==> config.mk <==
export PLATFORM = asap7
export DESIGN_NAME = bnn_feature_loader
export DESIGN_NICKNAME = d
export VERILOG_FILES = /design/src/rtl/bnn_feature_loader.sv
export SDC_FILE = /design/constraint.sdc
export NUM_CORES = 1
export LEC_CHECK = 0
export ABC_AREA = 1
export BUFFER_PORTS_ARGS = -buffer_cell BUFx2_ASAP7_75t_R
export CORE_ASPECT_RATIO = 1.75
export CORE_MARGIN = 3
export CORE_UTILIZATION = 45
export CORNER = BC
export CTS_BUF_LIST = BUFx2_ASAP7_75t_R
export DETAILED_ROUTE_END_ITERATION = 10
export GPL_TIMING_DRIVEN = 0
export PLACE_DENSITY = 0.67
export RECOVER_POWER = 50
export SLEW_MARGIN = 20
export SYNTH_ARGS = -nofsm -noshare
export SYNTH_HDL_FRONTEND = slang
export SYNTH_SLANG_ARGS = --single-unit
==> constraint.sdc <==
# times in ps, capacitances in fF
create_clock -name clk -period 310 [get_ports clk]
set_input_delay 93 -clock clk [delete_from_list [all_inputs] [get_ports clk]]
set_output_delay 93 -clock clk [all_outputs]
set_load 1 [all_outputs]
==> src/rtl/bnn_feature_loader.sv <==
// Streams one sample's features into a flat vector, launches the sequential BNN
// classifier, captures its prediction and hands it downstream over valid/ready.
module bnn_feature_loader #(
  parameter int FEAT_CNT     = 19,
  parameter int FEAT_BITS    = 4,
  parameter int CLASS_CNT    = 3,
  parameter int INFER_CYCLES = 44,
  parameter int TEST_CNT     = 1000
) (
  input  logic                            clk,
  input  logic                            rst,
  input  logic                            in_valid,
  output logic                            in_ready,
  input  logic [FEAT_BITS-1:0]            in_feat,
  input  logic                            in_last,
  output logic [FEAT_CNT*FEAT_BITS-1:0]   features,
  output logic                            bnn_start,
  input  logic [$clog2(CLASS_CNT)-1:0]    bnn_pred,
  output logic                            out_valid,
  input  logic                            out_ready,
  output logic [$clog2(CLASS_CNT)-1:0]    out_pred,
  output logic                            err_len,
  output logic [$clog2(TEST_CNT+1)-1:0]   sample_cnt,
  output logic                            done
);

  localparam int IDX_W  = (FEAT_CNT > 1) ? $clog2(FEAT_CNT) : 1;
  localparam int WAIT_W = $clog2(INFER_CYCLES + 1);
  localparam int CNT_W  = $clog2(TEST_CNT + 1);
  localparam int PRED_W = $clog2(CLASS_CNT);
  localparam int VEC_W  = FEAT_CNT * FEAT_BITS;

  localparam logic [IDX_W-1:0]  LAST_IDX   = IDX_W'(FEAT_CNT - 1);
  localparam logic [WAIT_W-1:0] WAIT_LOAD  = WAIT_W'(INFER_CYCLES - 1);
  localparam logic [CNT_W-1:0]  CNT_LIMIT  = CNT_W'(TEST_CNT);

  typedef enum logic [1:0] {
    S_LOAD  = 2'd0,
    S_START = 2'd1,
    S_WAIT  = 2'd2,
    S_OUT   = 2'd3
  } state_e;

  state_e              state_q, state_d;
  logic [IDX_W-1:0]    idx_q, idx_d;
  logic [VEC_W-1:0]    feat_q, feat_d;
  logic [WAIT_W-1:0]   wait_q, wait_d;
  logic [PRED_W-1:0]   pred_q, pred_d;
  logic [CNT_W-1:0]    cnt_q, cnt_d;
  logic                err_q, err_d;

  // Next-state logic: feature packing, length check, inference wait, output handshake.
  always_comb begin
    state_d = state_q;
    idx_d   = idx_q;
    feat_d  = feat_q;
    wait_d  = wait_q;
    pred_d  = pred_q;
    cnt_d   = cnt_q;
    err_d   = 1'b0;

    case (state_q)
      S_LOAD: begin
        if (in_valid) begin
          feat_d[idx_q*FEAT_BITS +: FEAT_BITS] = in_feat;
          if ((idx_q == LAST_IDX) && in_last) begin
            state_d = S_START;
            idx_d   = {IDX_W{1'b0}};
          end else if ((idx_q == LAST_IDX) || in_last) begin
            // Wrong-length sample: drop it; the next sample overwrites the partial vector.
            err_d = 1'b1;
            idx_d = {IDX_W{1'b0}};
          end else begin
            idx_d = idx_q + IDX_W'(1);
          end
        end else begin
          idx_d = idx_q;
        end
      end
      S_START: begin
        wait_d  = WAIT_LOAD;
        state_d = S_WAIT;
      end
      S_WAIT: begin
        if (wait_q == {WAIT_W{1'b0}}) begin
          pred_d  = bnn_pred;
          state_d = S_OUT;
        end else begin
          wait_d = wait_q - WAIT_W'(1);
        end
      end
      S_OUT: begin
        if (out_ready) begin
          state_d = S_LOAD;
          if (cnt_q != CNT_LIMIT) begin
            cnt_d = cnt_q + CNT_W'(1);
          end else begin
            cnt_d = cnt_q;
          end
        end else begin
          state_d = S_OUT;
        end
      end
      default: begin
        state_d = S_LOAD;
        idx_d   = {IDX_W{1'b0}};
      end
    endcase
  end

  // State and datapath registers.
  always_ff @(posedge clk or negedge rst) begin
    if (!rst) begin
      state_q <= S_LOAD;
      idx_q   <= {IDX_W{1'b0}};
      feat_q  <= {VEC_W{1'b0}};
      wait_q  <= {WAIT_W{1'b0}};
      pred_q  <= {PRED_W{1'b0}};
      cnt_q   <= {CNT_W{1'b0}};
      err_q   <= 1'b0;
    end else begin
      state_q <= state_d;
      idx_q   <= idx_d;
      feat_q  <= feat_d;
      wait_q  <= wait_d;
      pred_q  <= pred_d;
      cnt_q   <= cnt_d;
      err_q   <= err_d;
    end
  end

  assign in_ready   = (state_q == S_LOAD);
  assign bnn_start  = (state_q == S_START);
  assign out_valid  = (state_q == S_OUT);
  assign features   = feat_q;
  assign out_pred   = pred_q;
  assign err_len    = err_q;
  assign sample_cnt = cnt_q;
  assign done       = (cnt_q == CNT_LIMIT);

endmodule

==> results.cfg, run 1 <==
[outcome]
outcome = finished clean

[hold_path]
min_path_type = flop to flop

[detailed_routing]
postRouteAntennaNets = 0
wl_per_cell_um = 1.91
drtIter0Drc = 155
drc = 0
num_vias = 5204
viasPerCell = 5.68
dr.pass1.iters = 4
wl_um = 1750

[critical_path]
critPathMaxStageDelay_ps = 49
path_class = flop to output port
crit_path_end_kind = output port
critPathArrivalTime_ps = 180
crit_chain = INVx1 > NOR2x1 > NAND2x1 > NOR2x1 > BUFx2
required_ps = 217
crit_path_start_kind = flop
critPathMostFrequentCell = NOR2x1
crit_path_top_delay_cell = DFFASRHQNx1
crit_family = flip-flops
cp_max_fo = 5
crit_buf_inv = 2

[clock_tree]
cts_tree = built
numClockSinks = 102
htree_levels = 3
post-cts-setup-buffer-count = 0
cts_buffer_depth = 2
clk_latency_ps = 52
clock-root-buffer = BUFx2
cts_resized = 0
cts_buffers = 9
hold_buffers = 0
clk_pin_slew_ps = 35

[sta]
relSlewSlack_pct = 45.4
post-route-min-period_ps = 273
setup_ws_ps = 37.4
worstMarginPinSlew_ps = 175
fin_crit_sh_pct = 87.9
finalSetupViolations = 0
final_hold_viol_count = 0
tns_ps = 0
fmax_mhz = 3670
holdWs_ps = 38.2
rsz0062_at_grt = no
slew_violations = 0
fin_skew_ps = 6.08

[floorplanning]
die_x_um = 16.1
start_util_pct = 46.2
io_pins = 104
placementRows = 64
coreArea_um2 = 173
die_h_um = 23.6
dieArea_um2 = 379

[placement]
dpl.cell_count = 902
numPortBuffers = 100
post-place-ws_ps = 51.8
dp.final_hpwl_um = 1440
placed_area_um2 = 95.8
place_congestion = 0.568

[synthesis]
synth_area_leaders = DFFASRHQNx1 48%, NAND2x1 10%, OAI21x1 8.3%
synth_area_leader_cell = DFFASRHQNx1
ys_warn_count = 1
synth_cell_types = 32
netlist_top_cells_count = 125 x INVx1, 102 x DFFASRHQNx1, 93 x NAND2x1
synth-async-reset-ratio_pct = 100
ys_seq_area_share_pct = 48.5
ys.flop_type = DFFASRHQNx1
netlist_instances = 571
synth_most_common_cell = INVx1
synth_area_um2 = 79.8
postSynthAreaPerCell_um2 = 0.140
synth_top_cell_area_share_pct = 48.5
ys_ff_latch = 102

[global_routing]
grt_pass1_vias = 5185
grtUsageTotal_pct = 5.67
grt_start_max_net_pins = 49
grt_pass1_wl_um = 2780
overflow = 0

[final_layout]
areaGrowthSynthToFinish_pct = 20.5
antenna_cells = 0
fin_area_um2 = 96.1
final_nets = 796
fillerInstances = 971
drive_gt1_share_pct = 23.2
layoutNonFillerInstCount = 917
post-route-util_pct = 55.7

[pwr]
ir_drop_uv = 5810
total_power_mw = 2.07
power.density_nw_per_um2 = 21500
leakage_nw = 48.5

[flow_run]
cap_violations = 0
area by class of cell:
type                            count  area, um2  area share [%]
Clock buffer                       10      0.729           0.758
Inverter                          128       5.63            5.86
Clock inverter                      5      0.335           0.349
Buffer                             17       1.68            1.74
Timing Repair Buffer              102       7.44            7.74
Tie cell                          102       4.46            4.64
Tap cell                          128       3.73            3.88
Sequential cell                   102       38.7            40.2
Multi-Input combinational cell    323       33.4            34.8
report_power, final:
part | switching (mW) | internal [mW]
clock network | 0.161 | 0.0511
registers | 0.114 | 0.682
logic | 0.627 | 0.432
total | 0.902 | 1.16
placed cells by master (no fill, tap or decap), types with 7 or more instances in the layout:
master,synthesis,layout
AND2x2,18,18
OAI21x1,57,57
NOR2x1,46,48
AO21x1,24,24
TIEHIx1,1,102
BUFx2,9,123
INVx1,125,126
NAND2x1,93,94
AND3x1,13,13
OA21x2,7,7
XOR2x2,10,10
NAND3x1,19,19
DFFASRHQNx1,102,102
cell families (layout without fill, tap and decap cells):
group	Yosys count	after routing	synth area share, %
simple gates	217	217	26.9
flops	102	102	48.5
other cells	1	102	0.0548
compound gates	96	96	13.2
buf+inv	145	262	9.31
xor+xnor	10	10	2.01
final timing paths:
kind                                           startpoint                   endpoint  slack (ps)  cells after the start
max in group asynchronous                             rst   features[31]$_DFFE_PN0P_         151                      2
worst max-delay path            sample_cnt[2]$_DFFE_PN0P_                       done          37                      5
worst min-delay path                wait_q[2]$_DFFE_PN0P_      wait_q[2]$_DFFE_PN0P_          38                      1
worst max register to register       idx_q[3]$_DFFE_PN0P_   features[27]$_DFFE_PN0P_          64                      8
worst min register to register      wait_q[2]$_DFFE_PN0P_      wait_q[2]$_DFFE_PN0P_          38                      1
min in group asynchronous                             rst  sample_cnt[1]$_DFFE_PN0P_          45                      1
sequential cells by signal (all words and copies together), names as in the netlist:
| signal | count |
|---|---|
| features | 76 |
| sample_cnt | 10 |
| wait_q | 6 |
| idx_q | 5 |
| out_pred | 2 |
| state_q | 2 |
| err_len | 1 |
layer usage:
layer / up-vias / wire (um) / GRT usage (%)
M2: 2847 / 549 / 9.91
M7: - / 0 / 0
M1: 2055 / - / -
M3: 230 / 934 / 12.5
M4: 72 / 182 / 2.90
M6: 0 / 0 / 0
M5: 0 / 85 / 2.13
(Power assumes the default switching activity.)
==> run 2: changes to the inputs <==
==> constraint.sdc (replaced) <==
# times in ps, capacitances in fF
create_clock -name clk -period 270 [get_ports clk]
set_input_delay 81 -clock clk [delete_from_list [all_inputs] [get_ports clk]]
set_output_delay 81 -clock clk [all_outputs]
set_load 1 [all_outputs]
==> results.cfg, run 2 (synthesis gave the netlist of run 1 again) <==
[outcome]
outcome = finished clean

[critical_path]
path_class = flop to output port
reg2reg_to = features[13]$_DFFE_PN0P_
reg2reg_depth = 8
crit_path_start_kind = flop
startpoint = sample_cnt[0]$_DFFE_PN0P_
crit_path_end_kind = output port
rr_startpoint = idx_q[3]$_DFFE_PN0P_
critPathArrivalTime_ps = 177
cp_max_fo = 4
crit_path_end = done
regToRegSetupSlack_ps = 39
required_ps = 189

[placement]
dp.final_hpwl_um = 1440
numPortBuffers = 100
place_congestion = 0.568
dpl.cell_count = 902

[detailed_routing]
drtIter0Drc = 167
dr.pass1.iters = 4
wl_um = 1750
drc = 0
num_vias = 5232
postRouteAntennaNets = 0
viasPerCell = 5.71
wl_per_cell_um = 1.91

[pwr]
leakage_nw = 48.6
ir_drop_uv = 6690
power.density_nw_per_um2 = 24700

[hold_path]
min_path_type = input port to asynchronous set/reset pin

[final_layout]
layout_commonest_cell = INVx1
final_nets = 796
drive_gt1_share_pct = 23.6
final_cell_mix = 124 x INVx1, 123 x BUFx2, 102 x DFFASRHQNx1, 102 x TIEHIx1, 94 x NAND2x1
antenna_cells = 0
areaGrowthSynthToFinish_pct = 20.6
post-route-util_pct = 55.7
largest_register_ffs = 76
layoutNonFillerInstCount = 917

[clock_tree]
cts_buffer_depth = 2
numClockSinks = 102
clk_pin_slew_ps = 35
htree_levels = 3
clk_latency_ps = 52
cts_tree = built
cts_buffers = 9
clock-root-buffer = BUFx2

[sta]
worstMarginPinSlew_ps = 176
tns_ps = 0
rsz0062_at_grt = no
final_hold_viol_count = 0
slew_violations = 0
post-route-min-period_ps = 258
finalSetupViolations = 0
fmax_mhz = 3880
relSlewSlack_pct = 45.2
fin_skew_ps = 5.95
fin_crit_sh_pct = 95.4

[global_routing]
grt_pass1_wl_um = 2780
grt_start_max_net_pins = 49
overflow = 0
grt_pass1_vias = 5185
grtUsageTotal_pct = 5.67

[floorplanning]
coreArea_um2 = 173
placementRows = 64
start_util_pct = 46.2
die_h_um = 23.6
dieArea_um2 = 379
die_x_um = 16.1
io_pins = 104

[flow_run]
cap_violations = 0
## run 2: changes by cell type in the layout (fill, tap and decap cells not counted)
cell / delta
NOR2x1: -1
INVx1: -2
NOR2x2: +1
INVx2: +1
INVx3: +1
## run 2: how the worst min path moves through the flow
stage / start / slack, ps / endpoint
3_5_place_dp: wait_q[2]$_DFFE_PN0P_ / 38 / wait_q[2]$_DFFE_PN0P_
5_1_grt: rst / 29 / sample_cnt[3]$_DFFE_PN0P_
6_report: rst / 34 / sample_cnt[1]$_DFFE_PN0P_
4_1_cts: rst / 26 / sample_cnt[1]$_DFFE_PN0P_
3_3_place_gp: wait_q[2]$_DFFE_PN0P_ / 37 / wait_q[2]$_DFFE_PN0P_
2_1_floorplan: wait_q[2]$_DFFE_PN0P_ / 36 / wait_q[2]$_DFFE_PN0P_
## run 2: through the flow
| step | total power, mW | hold WS [ps] | worst slack, ps | instance area, um2 |
|---|---|---|---|---|
| 2_1_floorplan | 1.85 | 36.2 | 56.4 | 84.2 |
| 3_3_place_gp | 2.17 | 37.4 | 25.8 | 95.2 |
| 3_5_place_dp | 2.18 | 37.9 | 23.8 | 95.8 |
| 4_1_cts | 2.42 | 26.3 | 4.72 | 96.9 |
| 5_1_grt | 2.49 | 28.6 | 3.59 | 96.2 |
| 6_report | 2.38 | 33.7 | 12.5 | 96.2 |
## run 2: worst max-delay path, stage by stage (launching register included)
cell and delay, ps:
DFFASRHQNx1 58, AND2x2 26, NAND3x1 14, NOR2x1 10, BUFx2 16
## run 2: area by class of cell
cell class / instances / area, um2
fill: 969 / 76.4
sequential: 102 / 38.7
multi-input combinational: 323 / 33.5
timing repair buffer: 102 / 7.44
inverter: 128 / 5.67
tie: 102 / 4.46
tap: 128 / 3.73
buffer: 17 / 1.68
clock buffer: 10 / 0.729
clock inverter: 5 / 0.335
## run 2: where the power goes
group | switching [mW] | internal (mW) | total (mW)
clock | 0.184 | 0.0587 | 0.243
combinational | 0.723 | 0.497 | 1.22
sequential | 0.132 | 0.783 | 0.915
## run 2: repair_timing
item	in CTS	in global routing
resized for setup	0	1
endpoints found under the setup margin	0	1
hold buffers	0	0
setup buffers	0	0
## run 2: layer usage
layer | wire length, um | GRT usage (%) | share of wire (%)
M3 | 933 | 12.5 | 53
M6 | 0 | 0 | 0
M2 | 548 | 9.91 | 31
M7 | 0 | 0 | 0
M4 | 185 | 2.90 | 11
M5 | 85 | 2.13 | 4.9
